## src/rtl/trng_pkg.sv

```systemverilog
// Shared types and default parameters for the TRNG sampler slice.
// Optional health test is enabled with the TRNG_RCT_EN macro.
package trng_pkg;

    typedef enum logic {
        VN_IDLE       = 1'b0,
        VN_HAVE_FIRST = 1'b1
    } vn_state_e;

    localparam int unsigned TRNG_WIDTH       = 8;
    localparam int unsigned TRNG_SYNC_STAGES = 2;
    localparam int unsigned TRNG_RCT_LIMIT   = 32;

endpackage

```

## src/rtl/bit_sync.sv

```systemverilog
// Multi-flop synchronizer for a single asynchronous bit.
// Async active-high reset clears every stage.
module bit_sync
    import trng_pkg::*;
#(
    parameter int unsigned SYNC_STAGES = TRNG_SYNC_STAGES
) (
    input  logic clk_i,
    input  logic rst_i,
    input  logic d_i,
    output logic q_o
);

    logic [SYNC_STAGES-1:0] sync_q;

    always_ff @(posedge clk_i or posedge rst_i) begin
        if (rst_i) sync_q <= '0;
        else       sync_q <= {sync_q[SYNC_STAGES-2:0], d_i};
    end

    assign q_o = sync_q[SYNC_STAGES-1];

endmodule

```

## src/rtl/trng_sampler.sv

```systemverilog
// Samples a ring-oscillator bit on divider toggles, Von Neumann debiases it and packs words.
// Define TRNG_RCT_EN to add the sticky repetition-count health test.
module trng_sampler
    import trng_pkg::*;
#(
    parameter int unsigned WIDTH       = TRNG_WIDTH,
    parameter int unsigned SYNC_STAGES = TRNG_SYNC_STAGES,
    parameter int unsigned RCT_LIMIT   = TRNG_RCT_LIMIT
) (
    input  logic             clk,
    input  logic             rst,
    input  logic             sample_tick,
    input  logic             raw_bit,
    input  logic             out_ready,
    output logic [WIDTH-1:0] out_data,
    output logic             out_valid,
    output logic             overrun,
    output logic             rct_fail
);

    localparam int unsigned CW = $clog2(WIDTH + 1);
    localparam logic [CW-1:0] FULL = CW'(WIDTH);

    logic             tick_q;
    logic             s_bit;
    logic             ev;
    vn_state_e        vn_q, vn_d;
    logic             first_q, first_d;
    logic             db_valid, db_bit;
    logic [WIDTH-1:0] shift_q, shift_d;
    logic [WIDTH-1:0] data_q, data_d;
    logic [CW-1:0]    count_q, count_d;
    logic             valid_q, valid_d;
    logic             ovr_q, ovr_d;
    logic             xfer;
    logic             block;

    bit_sync #(.SYNC_STAGES(SYNC_STAGES)) u_sync (
        .clk_i (clk),
        .rst_i (rst),
        .d_i   (raw_bit),
        .q_o   (s_bit)
    );

    assign ev = sample_tick ^ tick_q;

    always_comb begin
        vn_d     = vn_q;
        first_d  = first_q;
        db_valid = 1'b0;
        db_bit   = first_q;
        if (ev) begin
            unique case (vn_q)
                VN_IDLE: begin
                    first_d = s_bit;
                    vn_d    = VN_HAVE_FIRST;
                end
                VN_HAVE_FIRST: begin
                    db_valid = (s_bit != first_q);
                    vn_d     = VN_IDLE;
                end
                default: vn_d = VN_IDLE;
            endcase
        end
    end

    // A full word moves out in the same cycle a new bit lands, so the bit starts the next word.
    always_comb begin
        shift_d = shift_q;
        data_d  = data_q;
        count_d = count_q;
        valid_d = valid_q;
        ovr_d   = 1'b0;
        xfer    = (count_q == FULL) && (!valid_q || out_ready) && !block;
        if (xfer) begin
            data_d  = shift_q;
            valid_d = 1'b1;
            count_d = '0;
        end else if (out_ready) begin
            valid_d = 1'b0;
        end
        if (db_valid) begin
            if (xfer || (count_q != FULL)) begin
                shift_d = {shift_q[WIDTH-2:0], db_bit};
                count_d = xfer ? CW'(1) : count_q + 1'b1;
            end else begin
                ovr_d = 1'b1;
            end
        end
    end

    always_ff @(posedge clk or posedge rst) begin
        if (rst) begin
            tick_q  <= 1'b0;
            vn_q    <= VN_IDLE;
            first_q <= 1'b0;
            shift_q <= '0;
            data_q  <= '0;
            count_q <= '0;
            valid_q <= 1'b0;
            ovr_q   <= 1'b0;
        end else begin
            tick_q  <= sample_tick;
            vn_q    <= vn_d;
            first_q <= first_d;
            shift_q <= shift_d;
            data_q  <= data_d;
            count_q <= count_d;
            valid_q <= valid_d;
            ovr_q   <= ovr_d;
        end
    end

`ifdef TRNG_RCT_EN
    localparam int unsigned RW = $clog2(RCT_LIMIT + 1);

    logic [RW-1:0] rct_q, rct_d;
    logic          prev_q;
    logic          fail_q, fail_d;

    always_comb begin
        rct_d  = rct_q;
        fail_d = fail_q;
        if (ev) begin
            if (s_bit != prev_q)              rct_d = RW'(1);
            else if (rct_q != RW'(RCT_LIMIT)) rct_d = rct_q + 1'b1;
            if (rct_d == RW'(RCT_LIMIT))      fail_d = 1'b1;
        end
    end

    always_ff @(posedge clk or posedge rst) begin
        if (rst) begin
            rct_q  <= '0;
            prev_q <= 1'b0;
            fail_q <= 1'b0;
        end else begin
            rct_q  <= rct_d;
            prev_q <= ev ? s_bit : prev_q;
            fail_q <= fail_d;
        end
    end

    assign block    = fail_q;
    assign rct_fail = fail_q;
`else
    assign block    = 1'b0;
    assign rct_fail = 1'b0;
`endif

    assign out_data  = data_q;
    assign out_valid = valid_q;
    assign overrun   = ovr_q;

endmodule

```

## config.mk

```make
export PLATFORM = asap7
export DESIGN_NAME = trng_sampler
export DESIGN_NICKNAME = d
export VERILOG_FILES = /design/src/rtl/trng_pkg.sv /design/src/rtl/bit_sync.sv /design/src/rtl/trng_sampler.sv
export SDC_FILE = /design/constraint.sdc
export NUM_CORES = 1
export LEC_CHECK = 0
export ABC_AREA = 1
export BUFFER_PORTS_ARGS = -buffer_cell BUFx3_ASAP7_75t_R
export CORE_MARGIN = 2
export CORE_UTILIZATION = 50
export CORNER = BC
export CTS_CLUSTER_DIAMETER = 5
export DETAILED_ROUTE_END_ITERATION = 12
export PLACE_DENSITY_LB_ADDON = 0.2
export SLEW_MARGIN = 0
export SYNTH_ARGS = -nofsm -noshare
export SYNTH_HDL_FRONTEND = slang
export SYNTH_HIERARCHICAL = 1
export SYNTH_MINIMUM_KEEP_SIZE = 0
export SYNTH_SLANG_ARGS = --single-unit
```

## constraint.sdc

```tcl
# times in ps, capacitances in fF
create_clock -name clk -period 170 [get_ports clk]
set_input_delay 34 -clock clk [delete_from_list [all_inputs] [get_ports clk]]
set_output_delay 34 -clock clk [all_outputs]
set_load 3 [all_outputs]
```

## asap7_excerpts/config.mk

```make
# From asap7/config.mk (excerpt)
# A value set with ?= is a default, which the design's own settings replace.
export DONT_USE_CELLS          = *x1p*_ASAP7* *xp*_ASAP7*
export DONT_USE_CELLS          += SDF* ICG*
export IO_PLACER_H             ?= M4
export IO_PLACER_V             ?= M5
export MIN_ROUTING_LAYER       ?= M2
export MIN_CLK_ROUTING_LAYER   ?= M4
export MAX_ROUTING_LAYER       ?= M7
```

## asap7_excerpts/tech.lef

```lef
# From asap7/lef/asap7_tech_1x_201209.lef (excerpt)
LAYER M1
  TYPE ROUTING ;
  DIRECTION VERTICAL ;
  PITCH 0.036 ;
  WIDTH 0.018 ;
END M1
LAYER M2
  TYPE ROUTING ;
  DIRECTION HORIZONTAL ;
  WIDTH 0.018 ;
  PITCH 0.045 0.036 ;
END M2
LAYER M3
  TYPE ROUTING ;
  DIRECTION VERTICAL ;
  PITCH 0.036 ;
  WIDTH 0.018 ;
END M3
LAYER M4
  TYPE ROUTING ;
  DIRECTION HORIZONTAL ;
  PITCH 0.048 ;
  WIDTH 0.024 ;
END M4
LAYER M5
  TYPE ROUTING ;
  DIRECTION VERTICAL ;
  PITCH 0.048 ;
  WIDTH 0.024 ;
END M5
LAYER M6
  TYPE ROUTING ;
  DIRECTION HORIZONTAL ;
  PITCH 0.064 ;
  WIDTH 0.032 ;
END M6
LAYER M7
  TYPE ROUTING ;
  DIRECTION VERTICAL ;
  PITCH 0.064 ;
  WIDTH 0.032 ;
  TYPE ROUTING ;
  DIRECTION VERTICAL ;
END M7
# From asap7/lef/asap7sc7p5t_28_R_1x_220121a.lef (excerpt)
SITE asap7sc7p5t
  CLASS CORE ;
  SIZE 0.054 BY 0.270 ;
END asap7sc7p5t
```

## asap7_excerpts/setRC.tcl

```tcl
# From asap7/setRC.tcl (excerpt)
# kohm/um and fF/um, for estimates until the routed wires are extracted.
set_layer_rc -layer M2 -resistance 4.62311E-02 -capacitance 1.84542E-01
set_layer_rc -layer M3 -resistance 3.63251E-02 -capacitance 1.53955E-01
set_layer_rc -layer M4 -resistance 2.03083E-02 -capacitance 1.89434E-01
set_layer_rc -layer M5 -resistance 1.93005E-02 -capacitance 1.71593E-01
set_layer_rc -layer M6 -resistance 1.18619E-02 -capacitance 1.76146E-01
set_layer_rc -layer M7 -resistance 1.25311E-02 -capacitance 1.47030E-01
set_wire_rc -signal -resistance 3.23151E-02 -capacitance 1.73323E-01
set_wire_rc -clock -resistance 5.13971E-02 -capacitance 1.44549E-01
```

## asap7_excerpts/cells.lib

```liberty
/* Parts of the Liberty data used for synthesis and timing (excerpt, values as in the source). It
   holds, for a selection of cell families, the type with the most instances after synthesis of the
   first run. Some cells of the worst setup path after synthesis of the first run are included. Some
   of that path's arcs have their delay table, in full. Further tables are examples, with their
   first few index points only. Units and nominal conditions, the same in each file, are given once.
   Everything else is left out. */
/* asap7/lib/NLDM/asap7sc7p5t_INVBUF_RVT_FF_nldm_220122.lib.gz */
library (asap7sc7p5t_INVBUF_RVT_FF_nldm_211120) {
  delay_model : table_lookup;
  capacitive_load_unit (1,ff);
  leakage_power_unit : "1pW";
  time_unit : "1ps";
  voltage_unit : "1V";
  input_threshold_pct_fall : 50;
  input_threshold_pct_rise : 50;
  nom_temperature : 0;
  nom_voltage : 0.77;
  output_threshold_pct_fall : 50;
  output_threshold_pct_rise : 50;
  slew_lower_threshold_pct_fall : 10;
  slew_lower_threshold_pct_rise : 10;
  slew_upper_threshold_pct_fall : 90;
  slew_upper_threshold_pct_rise : 90;
  operating_conditions (PVT_0P77V_0C) {
    process : 1;
    temperature : 0;
    voltage : 0.77;
  }
  lu_table_template (delay_template_7x7_x1) {
    variable_1 : input_net_transition;
    variable_2 : total_output_net_capacitance;
  }
  cell (BUFx6f_ASAP7_75t_R) {
    area : 0.1458;
    pin (Y) {
      direction : output;
      function : "A";
      timing () {
        related_pin : "A";
        timing_sense : positive_unate;
        timing_type : combinational;
        cell_rise (delay_template_7x7_x1) {
          index_1 ("5, 10, 20, 40, 80, 160, 320");
          index_2 ("2.88, 5.76, 11.52, 23.04, 46.08, 92.16, 184.32");
          values ( \
            "11.1796, 12.8783, 15.8158, 21.211, 31.6714, 52.4367, 93.878", \
            "12.7552, 14.4453, 17.3573, 22.7503, 33.1754, 54.0266, 95.4381", \
            "15.2904, 17.0001, 19.9247, 25.3504, 35.7968, 56.5456, 97.9057", \
            "18.7636, 20.5212, 23.5191, 28.9429, 39.4394, 60.216, 101.649", \
            "23.2679, 25.1298, 28.2278, 33.6601, 44.03, 64.9119, 106.453", \
            "28.7549, 30.8306, 34.1025, 39.6278, 50.11, 70.8639, 112.367", \
            "34.8474, 37.2272, 40.9109, 46.8083, 57.3144, 77.7961, 119.399" \
          );
        }
      }
    }
    pin (A) {
      direction : input;
      capacitance : 1.33316;
      rise_capacitance : 1.33316;
      fall_capacitance : 1.32962;
    }
  }
  cell (INVx1_ASAP7_75t_R) {
    area : 0.04374;
    leakage_power () {
      value : 32.6162;
    }
    pin (Y) {
      direction : output;
      function : "!A";
    }
    pin (A) {
      direction : input;
      capacitance : 0.683716;
      rise_capacitance : 0.683678;
      fall_capacitance : 0.683716;
    }
  }
}
/* asap7/lib/NLDM/asap7sc7p5t_SIMPLE_RVT_FF_nldm_211120.lib.gz */
library (asap7sc7p5t_SIMPLE_RVT_FF_nldm_250407) {
  lu_table_template (delay_template_7x7) {
    variable_1 : input_net_transition;
    variable_2 : total_output_net_capacitance;
  }
  power_lut_template (power_template_7x7) {
    variable_1 : input_transition_time;
    variable_2 : total_output_net_capacitance;
  }
  cell (NAND2x2_ASAP7_75t_R) {
    area : 0.1458;
    pin (Y) {
      direction : output;
      function : "(!A) + (!B)";
      timing () {
        related_pin : "B";
        timing_sense : negative_unate;
        timing_type : combinational;
        cell_rise (delay_template_7x7) {
          index_1 ("5, 10, 20, 40, 80, 160, 320");
          index_2 ("1.44, 2.88, 5.76, 11.52, 23.04, 46.08, 92.16");
          values ( \
            "6.34255, 8.44249, 12.4331, 20.1678, 35.4578, 65.9191, 126.773", \
            "7.92297, 10.0419, 14.0515, 21.8378, 37.182, 67.673, 128.519", \
            "10.1703, 12.9648, 17.418, 25.23, 40.6147, 71.1516, 132.055", \
            "13.4707, 17.103, 22.9483, 32.1045, 47.5638, 78.1597, 139.102", \
            "18.4065, 23.1983, 30.8732, 42.9056, 61.3501, 92.3147, 153.208", \
            "26.0384, 32.2279, 42.4121, 58.3301, 82.613, 119.963, 181.664", \
            "38.362, 46.5426, 59.8287, 80.7345, 113.105, 162.384, 237.035" \
          );
        }
      }
    }
    pin (A) {
      direction : input;
      capacitance : 2.09909;
      rise_capacitance : 2.09909;
      fall_capacitance : 2.03619;
    }
    pin (B) {
      direction : input;
      capacitance : 2.22176;
      rise_capacitance : 2.21795;
      fall_capacitance : 2.22176;
    }
  }
  cell (NOR2x1_ASAP7_75t_R) {
    area : 0.08748;
    cell_leakage_power : 45.8729;
    leakage_power () {
      value : 45.8729;
    }
    pin (Y) {
      direction : output;
      function : "(!A * !B)";
      internal_power () {
        related_pin : "B";
        rise_power (power_template_7x7) {
          index_1 ("5, 10");
          index_2 ("0.72, 1.44");
          values ( \
            "0.582777, 0.596245", \
            "0.567803, 0.578972" \
          );
        }
      }
    }
    pin (A) {
      direction : input;
      capacitance : 1.08944;
      rise_capacitance : 1.05275;
      fall_capacitance : 1.08944;
    }
    pin (B) {
      direction : input;
      capacitance : 1.10419;
      rise_capacitance : 1.10419;
      fall_capacitance : 1.10223;
    }
  }
}
/* asap7/lib/NLDM/asap7sc7p5t_SEQ_RVT_FF_nldm_220123.lib */
library (asap7sc7p5t_SEQ_RVT_FF_nldm_220123) {
  power_lut_template (passive_power_template_7x1) {
    variable_1 : input_transition_time;
  }
  cell (DFFASRHQNx1_ASAP7_75t_R) {
    area : 0.37908;
    leakage_power () {
      value : 190.671;
    }
    pin (QN) {
      direction : output;
      function : "IQN";
    }
    pin (CLK) {
      direction : input;
      capacitance : 0.503152;
      rise_capacitance : 0.503152;
      fall_capacitance : 0.502958;
      internal_power () {
        when : "(!D * !RESETN * !SETN * !QN)";
        rise_power (passive_power_template_7x1) {
          index_1 ("5, 10");
          values ( \
            "0.3345, 0.32966" \
          );
        }
      }
    }
    pin (D) {
      direction : input;
      capacitance : 0.623429;
      rise_capacitance : 0.623429;
      fall_capacitance : 0.620511;
    }
    pin (RESETN) {
      direction : input;
      capacitance : 0.802909;
      rise_capacitance : 0.802909;
      fall_capacitance : 0.800303;
    }
    pin (SETN) {
      direction : input;
      capacitance : 1.16446;
      rise_capacitance : 1.16211;
      fall_capacitance : 1.16446;
    }
    ff (IQN,IQNN) {
      clear : "!SETN";
      clocked_on : "CLK";
      next_state : "!D";
      preset : "!RESETN";
    }
  }
}
```

Word-level counts from Yosys, hierarchy flattened:

Cells that the tools add are included.

* memories kept: 0
* logic and storage cells: 33
* bits in writable memories: 0
* bits in read-only memories: 0
* register bits after elaboration: 27
* bits of input ports: 5
* latch bits: 0
* output and inout bits: 11

* bitwise gates (word level): 2
* reductions and logical operators: 7
* equality and inequality tests: 3
* shifts and indexed selects: 0
* multiplexer cells: 11
* divide/modulo/power cells: 0
* $add $sub $neg: 1
* multiply operators: 0
* $lt $le $gt $ge: 0

Operators with widths (number)
* $mux 4: 4
* $mux 1: 6
* $add 4x1->4 const B: 1
* $eq 4x4->1 const B: 1
* $ne 4x4->1 const B: 1
* $reduce_and 2->1: 2
* $logic_or 1x1->1: 2
* $pmux 1 s2: 1
* $reduce_bool 2->1: 1
* $logic_and 1x1->1: 1
* $logic_not 1->1: 1
* $ne 1x1->1: 1
* $not 1->1: 1
* $xor 1x1->1: 1

Depth between registers and ports, before layout:

Gate-level depths: netlist of the first run.

* word-level depth: 6
* gate-level depth with buffers: 7
* depth with buffers taken out: 7

Modules after synthesis:

The synthesis of the first run kept the hierarchy.

Modules (own cells, without submodules)
* trng_sampler: instances 1, area an instance 19.552 sq um, sequential area each 9.477 sq um, cells each 136
* bit_sync: instances 1, area an instance 1.021 sq um, sequential area each 0.758 sq um, cells each 6

Least setup slack after synthesis of the first run:

Ideal clock, no wire load.

* kind: register to register
* start: register count_q[0]
* end: register count_q[3]
* library setup time: 15.1 ps
* cell stages (with the launch flop): 7
* setup slack: 6.0 ps
* buffers on the path: 1
* arrival time: 149.0 ps
* clock period less this slack: 164.0 ps
* data required time: 154.9 ps
* path through: DFFASRHQNx1 NAND2x2 NOR2x2 NAND2x2 BUFx6f OAI21x1 OAI21x1

* word-level cells in the longest chain between the ends: 5
* elaborated cells on any way between the ends: 9
* those cells by class: 1 x add/sub; 2 x eq/ne; 4 x mux; 2 x reduce/logical

Ends and longest elaborated chain
* start, declared: line trng_sampler.sv:32 `logic [CW-1:0] count_q, count_d;`
* start signal, assigned: line trng_sampler.sv:108 `count_q <= count_d;`
* parallel branches: the longest is 4 deep, another holds $add 4x1->4
* $mux 4 *: line trng_sampler.sv:82 `if (db_valid) begin`
* via count_d[3]: line trng_sampler.sv:32

Mark *: on every way through the listed nets, which the timed path passes.
A chain may end at the register's enable or synchronous reset.

Worst setup path in the final report of the first run:

* start: register u_sync.sync_q[1]
* end: register count_q[3]

* word-level cells in the longest chain between the ends: 4

Ends and longest elaborated chain
* start, declared: line bit_sync.sv:14 `logic [SYNC_STAGES-1:0] sync_q;`
* start signal, assigned: line bit_sync.sv:18 `else sync_q <= {sync_q[SYNC_STAGES-2:0], d_i};`
* $ne 1x1->1: line trng_sampler.sv:59 `db_valid = (s_bit != first_q);`
* $mux 1: line trng_sampler.sv:53 `unique case (vn_q)`
* $mux 1: line trng_sampler.sv:52 `if (ev) begin`
* $mux 4: line trng_sampler.sv:82
* via count_d[3]: line trng_sampler.sv:32

The timed path passes the listed nets, and every way through them passes these cells.

The excerpt's cells in the synthesized netlist of the first run:

Instances and area
* DFFASRHQNx1: number 27, area 10.235 sq um
* INVx1: number 24, area 1.050 sq um
* NOR2x1: number 20, area 1.750 sq um
* NAND2x2: number 4, area 0.583 sq um
* BUFx6f: number 2, area 0.292 sq um
* types not in the excerpt (15): number 65, area 6.663 sq um
* all cells: number 142, area 20.572 sq um

Slew, load and delay along the worst setup path after synthesis of the first run:

Ideal clock, no wire load.

* kind: register to register
* clock arrival at the launching flip-flop: 0.0 ps

Arc by arc
* DFFASRHQNx1: pins CLK to QN, edge in and out rise to fall, slew at the input 0.0 ps, output load 5.45 fF, cell delay 53.8 ps
* NAND2x2: pins A to Y, edge in and out fall to rise, slew at the input 39.0 ps, output load 2.61 fF, cell delay 18.7 ps
* NOR2x2: pins A to Y, edge in and out rise to fall, slew at the input 20.4 ps, output load 4.39 fF, cell delay 15.1 ps
* NAND2x2: pins B to Y, edge in and out fall to rise, slew at the input 17.8 ps, output load 10.17 fF, cell delay 22.7 ps
* BUFx6f: pins A to Y, edge in and out rise to rise, slew at the input 37.6 ps, output load 7.53 fF, cell delay 21.0 ps
* OAI21x1: pins B to Y, edge in and out rise to fall, slew at the input 11.8 ps, output load 1.08 fF, cell delay 9.0 ps
* OAI21x1: pins A2 to Y, edge in and out fall to rise, slew at the input 10.7 ps, output load 0.62 fF, cell delay 8.7 ps

* arrival time: 149.0 ps
* data required time: 154.9 ps
* setup slack: 6.0 ps

==> reports/qor_table.md, run 1 <==
| Result | Reported |
|:---|:---|
| Max cap viols | 0 |
| Primary FF master, synth | DFFASRHQNx1 |
| GR Util All Layers | 3.356% |
| PwrDens | 36,200 nW/um2 |
| Worst-path fanout max | 6 |
| Clock sink count | 27 |
| Clock share of power | 14.7% |
| Layout Nets | 203 |
| Result of the run | complete, no violations |
| Total of fill cells in the finished design | 206 |
| Post-synthesis cell area | 20.57 um2 |
| CP Data Required Time | 194 ps |
| Via count of the first global-routing pass | 1,153 |
| Share of cells above drive strength 1 | 25.38% |
| Diode count | 0 |
| Worst hold margin | 12.80 ps |
| HPWL after detailed placement | 219.1 um |
| Number of buffers on the longest clock path | 2 |
| DRT Wirelength | 302 um |
| Worst supply voltage drop on vdd | 11.10 mV |
| Share of the cycle needed by the critical path after routing | 97.57% |
| Register area share after synthesis | 49.75% |
| Worst-case setup margin in the final layout | 4.127 ps |
| Drt first-iter violations | 6 |
| Switching power | 0.0003735 W |
| Maximum clock rate | 6029 MHz |
| Leakage power | 12.30 nW |
| Maximum level of the CTS H-tree | 1 |
| Power share of the combinational group | 46.1% |
| Io pins | 16 |
| Number of setup violations in the final report | 0 |
| Number of antenna-violating nets in the routed design | 0 |
| Slew Limit Headroom | 78.78% |
| Number of detailed-routing iterations run before antenna repair | 2 |
| Clk root buf | BUFx2 |
| Cell accounting for the most synthesized area | DFFASRHQNx1 |
| Die boundary height | 10.41 um |
| Routed wirelength normalized by instance count | 1.243 um |
| Clock slew at reported path FFs | 34 ps |
| Clock buffers created by TritonCTS | 3 |
| Fin. max-slew vios | 0 |
| Post-layout minimum cycle time | 165.9 ps |
| Hold crit path type | input port to asynchronous set/reset pin |
| Largest net degree at the start of global routing | 26 |
| Relative contribution of sequential cells to total power | 39.1% |
| Vias | 1,219 |
| Area share of the leading cell type in the synthesized netlist | 49.75% |
| Synth Area per Inst | 0.1449 um2 |
| Total power | 0.0009279 W |
| Main area contributors after synthesis | DFFASRHQNx1 50%, NOR2x1 8.5%, OAI21x1 6.8% |
| Count leader, synth | DFFASRHQNx1 |
| Number of distinct standard cells referenced by the synthesized netlist | 20 |
| Total die area | 108.5 um2 |
| Number of cells produced by synthesis | 142 |
| Floorplan core area | 39.23 um2 |
| Clock latency on the worst-skew pair | 38 ps |
| Clock tree from TritonCTS | done |
| Width of the chip | 10.41 um |
| Most used standard cells in the synthesized netlist | 27 x DFFASRHQNx1, 24 x INVx1, 20 x NOR2x1 |
| Signed area change from the synthesized netlist to the final layout | 24.59% |
| Worst setup SP type | register |
| Starting utilization of the core area | 52.43% |
| Final setup TNS | 0 ps |
| #FFs+latches synth | 27 |
| Port Buffers | 14 |
| Worst clock skew | 3.881 ps |
| Critical path endpoint category | register |
| Vias per cell | 5.016 |
| Final Hold Violating Endpoints | 0 |
| Internal power contribution | 0.0005544 W |
| Final weighted congestion in routability-driven placement | 0.4957 |
| GRT overflow | 0 |
| Pre-CTS setup slack | 7.398 ps |
| Worst EP arrival | 190 ps |
| Proportion of synthesized flip-flops having asynchronous set or reset | 100.0% |
| Yosys Warn Count | 33 |
| Actual transition at the worst max-transition pin | 67.91 ps |
| Multi-input gate area | 8.281 um2 |
| # DRC | 0 |
| Switching Fraction | 40.25% |
| Category of the most critical setup path | register to register |
| Total area of sequential cells | 10.24 um2 |
| Wire length of the first global-routing pass | 498 um |
| FP Rows | 23 |
## power by group through the flow
stage | Sequential (W) | Clock [W] | Combinational, W
floorplan | 0.000375 | 0 | 0.000319
global placement | 0.000370 | 0 | 0.000397
detailed placement | 0.000372 | 0 | 0.000402
CTS | 0.000365 | 0.000138 | 0.000406
global route | 0.000367 | 0.000146 | 0.000449
finish | 0.000363 | 0.000137 | 0.000428
## path summary, 6_finish.rpt
| kind | slack [ps] | start | end | depth (start not counted) |
|---|---|---|---|---|
| max | 4 | u_sync/sync_q[1] | count_q[3] | 6 |
| max in group asynchronous | 109 | rst | out_valid | 5 |
| min in group clk | 15 | raw_bit | u_sync/sync_q[0] | 3 |
| max reg2reg | 4 | u_sync/sync_q[1] | count_q[3] | 6 |
| min | 13 | rst | u_sync/sync_q[0] | 4 |
| min reg2reg | 36 | u_sync/sync_q[0] | u_sync/sync_q[1] | 1 |
## sequential cells by signal, indices dropped and copies added (netlist names)
name and cells:
count_q 4, tick_q 1, shift_q 8, out_valid 1, db_bit 1, u_sync/sync_q 2, out_data 8, vn_q 1
overrun 1
## worst max-delay path, stage by stage, from the launching register on
cell,delay [ps]
DFFASRHQNx1,50
INVx3,8
XOR2x2,26
NOR2x1,14
NAND2x1,31
NAND2x1,13
OAI21x1,8
## placed cells by master, fill, tap and decap left out
master	count
BUFx2	9
BUFx12	1
DFFASRHQNx1	27
BUFx6f	2
INVx2	3
TIELOx1	1
XOR2x2	2
INVx1	24
OAI21x1	12
NAND2x1	16
TIEHIx1	27
NOR2x1	20
NAND2x2	4
BUFx3	22
AND2x2	3
INVx3	3
NOR2x2	1
AO21x1	9
NAND3x1	8
AOI21x1	3
## metal layers
| metal | track usage (%) | wire (um) | up-vias | share of wire [%] |
|---|---|---|---|---|
| M6 | 0 | 0 | 0 | 0 |
| M4 | 1.211 | 22 | 8 | 7.3 |
| M2 | 6.963 | 114 | 671 | 38 |
| M3 | 7.035 | 160 | 38 | 53 |
| M5 | 1.057 | 5 | 0 | 1.7 |
| M7 | 0 | 0 | - | 0 |
| M1 | - | - | 502 | - |
## kinds of logic (layout without fill, tap and decap cells)
| family | Yosys count | after routing | synth area share [%] |
|---|---|---|---|
| simple gates | 51 | 52 | 25.94 |
| compound gates | 24 | 24 | 12.33 |
| flops | 27 | 27 | 49.75 |
| xor+xnor | 2 | 2 | 1.559 |
| buf+inv | 35 | 64 | 9.780 |
| other cells | 3 | 28 | 0.6378 |
## final cells by class
| type | count | area share [%] |
|---|---|---|
| Sequential cell | 27 | 39.93 |
| Multi-Input combinational cell | 78 | 32.31 |
| Timing Repair Buffer | 30 | 10.35 |
| Inverter | 30 | 5.631 |
| Tap cell | 46 | 5.233 |
| Tie cell | 28 | 4.778 |
| Clock buffer | 4 | 1.763 |
## through the flow
step	cell area (um2)	instances	utilization [%]
global route	25.63	243	65.33
finish	25.63	243	65.33
detailed placement	24.30	228	61.95
floorplan	21.67	167	-
CTS	24.98	235	63.66
global placement	24.30	228	61.95
## repair_timing
item	4_1_cts	5_1_grt
resized for setup	0	0
endpoints found under the hold margin	4	4
hold buffers	3	3
setup buffers	0	4
setup endpoints to repair	0	8
Power figures use the tool's default switching activity.
==> inputs of run 2 (changes only) <==
Settings changed: CORE_UTILIZATION 50 to 33.
==> reports/qor_table.md, run 2 (synthesized netlist as in run 1, its figures left out) <==
| Result | Reported |
|:---|:---|
| Number of detailed-routing iterations run before antenna repair | 2 |
| Worst-path fanout max | 8 |
| Ordered cell list for the critical path | INVx2 -> NAND2x2 -> NOR2x2 -> NAND2x1 -> INVx2 -> OAI21x1 -> NAND2x1 |
| Clock sink count | 27 |
| Post-layout minimum cycle time | 164.9 ps |
| Clock slew at reported path FFs | 34 ps |
| RSZ-0062 raised after global routing | false |
| Width of the chip | 11.90 um |
| Signed area change from the synthesized netlist to the final layout | 26.22% |
| FF-to-FF Start | count_q[3] |
| # DRC | 0 |
| Worst-case setup margin in the final layout | 5.138 ps |
| Category of the most critical setup path | register to register |
| Result of the run | complete, no violations |
| Max stage delay cell, worst path | DFFASRHQNx1 |
| Share of the core filled with cells | 43.87% |
| Leakage power | 12.41 nW |
| Layout Nets | 202 |
| Worst-case reg-to-reg path depth | 7 |
| Diode count | 0 |
| Drt first-iter violations | 29 |
| Critical path endpoint category | register |
| Buffers plus inverters on the worst setup path | 2 |
| Origin of the worst min-delay path | sample_tick |
| CP Data Required Time | 195 ps |
| Io pins | 16 |
| Port Buffers | 14 |
| Worst setup SP type | register |
| GR Util All Layers | 3.013% |
| Leading cell types in the layout, fill and taps excluded | 27 x DFFASRHQNx1, 27 x TIEHIx1, 24 x INVx1, 22 x BUFx3, 19 x NOR2x1 |
| CP peak stage delay | 51 ps |
| Maximum level of the CTS H-tree | 1 |
| Share of the cycle needed by the critical path after routing | 96.98% |
| PwrDens | 35,890 nW/um2 |
| Destination of the worst register-to-register timing path | shift_q[6] |
| Number of buffers on the longest clock path | 2 |
| Final setup TNS | 0 ps |
| M3 track demand over resource in global routing | 6.026% |
| GRT overflow | 0 |
| Number of setup violations in the final report | 0 |
| Clock tree from TritonCTS | done |
| Clk root buf | BUFx2 |
| M4 track demand over resource in global routing | 1.063% |
| Total die area | 141.5 um2 |
| Number of antenna-violating nets in the routed design | 0 |
| Final weighted congestion in routability-driven placement | 0.5012 |
| Max cap viols | 0 |
| Routed wirelength normalized by instance count | 1.234 um |
| HPWL after detailed placement | 226.3 um |
| Worst supply voltage drop on vdd | 6.222 mV |
| Top Family by Delay on Critical Path | flip-flops |
| Starting utilization of the core area | 34.75% |
| Worst hold path cell count | 2 |
| Total power | 0.0009320 W |
| DRT Wirelength | 311 um |
| Wire length of the first global-routing pass | 556 um |
| Share of cells above drive strength 1 | 26.02% |
| Floorplan core area | 59.19 um2 |
| Busiest layer in global routing | M2 |
| Maximum clock rate | 6066 MHz |
| Vias | 1,222 |
| Pre-CTS setup slack | 5.986 ps |
| Register-to-Register Setup Slack | 5 ps |
| Final Hold Violating Endpoints | 0 |
| Clock latency on the worst-skew pair | 38 ps |
| Total of fill cells in the finished design | 312 |
| Fin. max-slew vios | 0 |
| Die boundary height | 11.90 um |
| Actual transition at the worst max-transition pin | 65.75 ps |
| Sink of the worst hold path | tick_q |
| Via count of the first global-routing pass | 1,244 |
| Slew Limit Headroom | 79.45% |
| FP Rows | 28 |
| Worst clock skew | 3.482 ps |
| Worst EP arrival | 190 ps |
| Hold crit path type | input port to register |
| M2 Resource Use GR | 6.543% |
| Clock buffers created by TritonCTS | 3 |
| Largest net degree at the start of global routing | 26 |
| Vias per cell | 4.849 |
-- run 2: worst max-delay path by stage --
stage               slack [ps]  cells past startpoint        startpoint    endpoint
floorplan                    6                      6        count_q[0]  count_q[3]
global placement             9                      6  u_sync/sync_q[1]  count_q[2]
detailed placement           6                      6  u_sync/sync_q[1]  count_q[2]
CTS                        0.7                      6  u_sync/sync_q[1]  count_q[3]
global route               0.2                      7        count_q[3]  shift_q[6]
finish                       5                      7        count_q[3]  shift_q[6]
-- run 2: timing repair --
action | 4_1_cts | 5_1_grt
resized for setup | 0 | 2
setup buffers | 1 | 2
hold buffers | 4 | 1
hold endpoints to repair | 4 | 1
setup endpoints to repair | 2 | 10
pin swaps | 1 | 1
gates cloned | 1 | 0
-- run 2: area by class of cell --
cell class                      count  area (um2)  area share, %
Tap cell                           56       1.633          6.289
Timing Repair Buffer               29       2.581          9.938
Tie cell                           28       1.225          4.716
Inverter                           30       1.443          5.559
Sequential cell                    27       10.24          39.42
Clock buffer                        4      0.4520          1.741
Multi-Input combinational cell     78       8.398          32.34
-- run 2: layer usage --
metal | vias to the layer above | wire [um] | share of wire (%)
M7 | - | 0 | 0
M6 | 0 | 0 | 0
M5 | 0 | 10 | 3.2
M4 | 11 | 16 | 5.1
M3 | 23 | 156 | 50
M2 | 688 | 128 | 41
M1 | 500 | - | -
-- run 2: power by group --
group	total [W]	leakage (nW)	internal, W	switching (W)
Combinational	0.000428	9.13	0.000182	0.000246
Clock	0.000139	0.359	0.0000645	0.0000742
Sequential	0.000365	2.92	0.000307	0.0000585
-- run 2: per-stage QoR --
stage / hold slack, ps / instances / cell area (um2)
floorplan: 19.67 / 167 / 21.67
CTS: 0.9479 / 249 / 25.60
detailed placement: 32.59 / 239 / 24.68
global route: 0.03702 / 252 / 25.97
finish: 2.803 / 252 / 25.97
global placement: 32.49 / 239 / 24.68
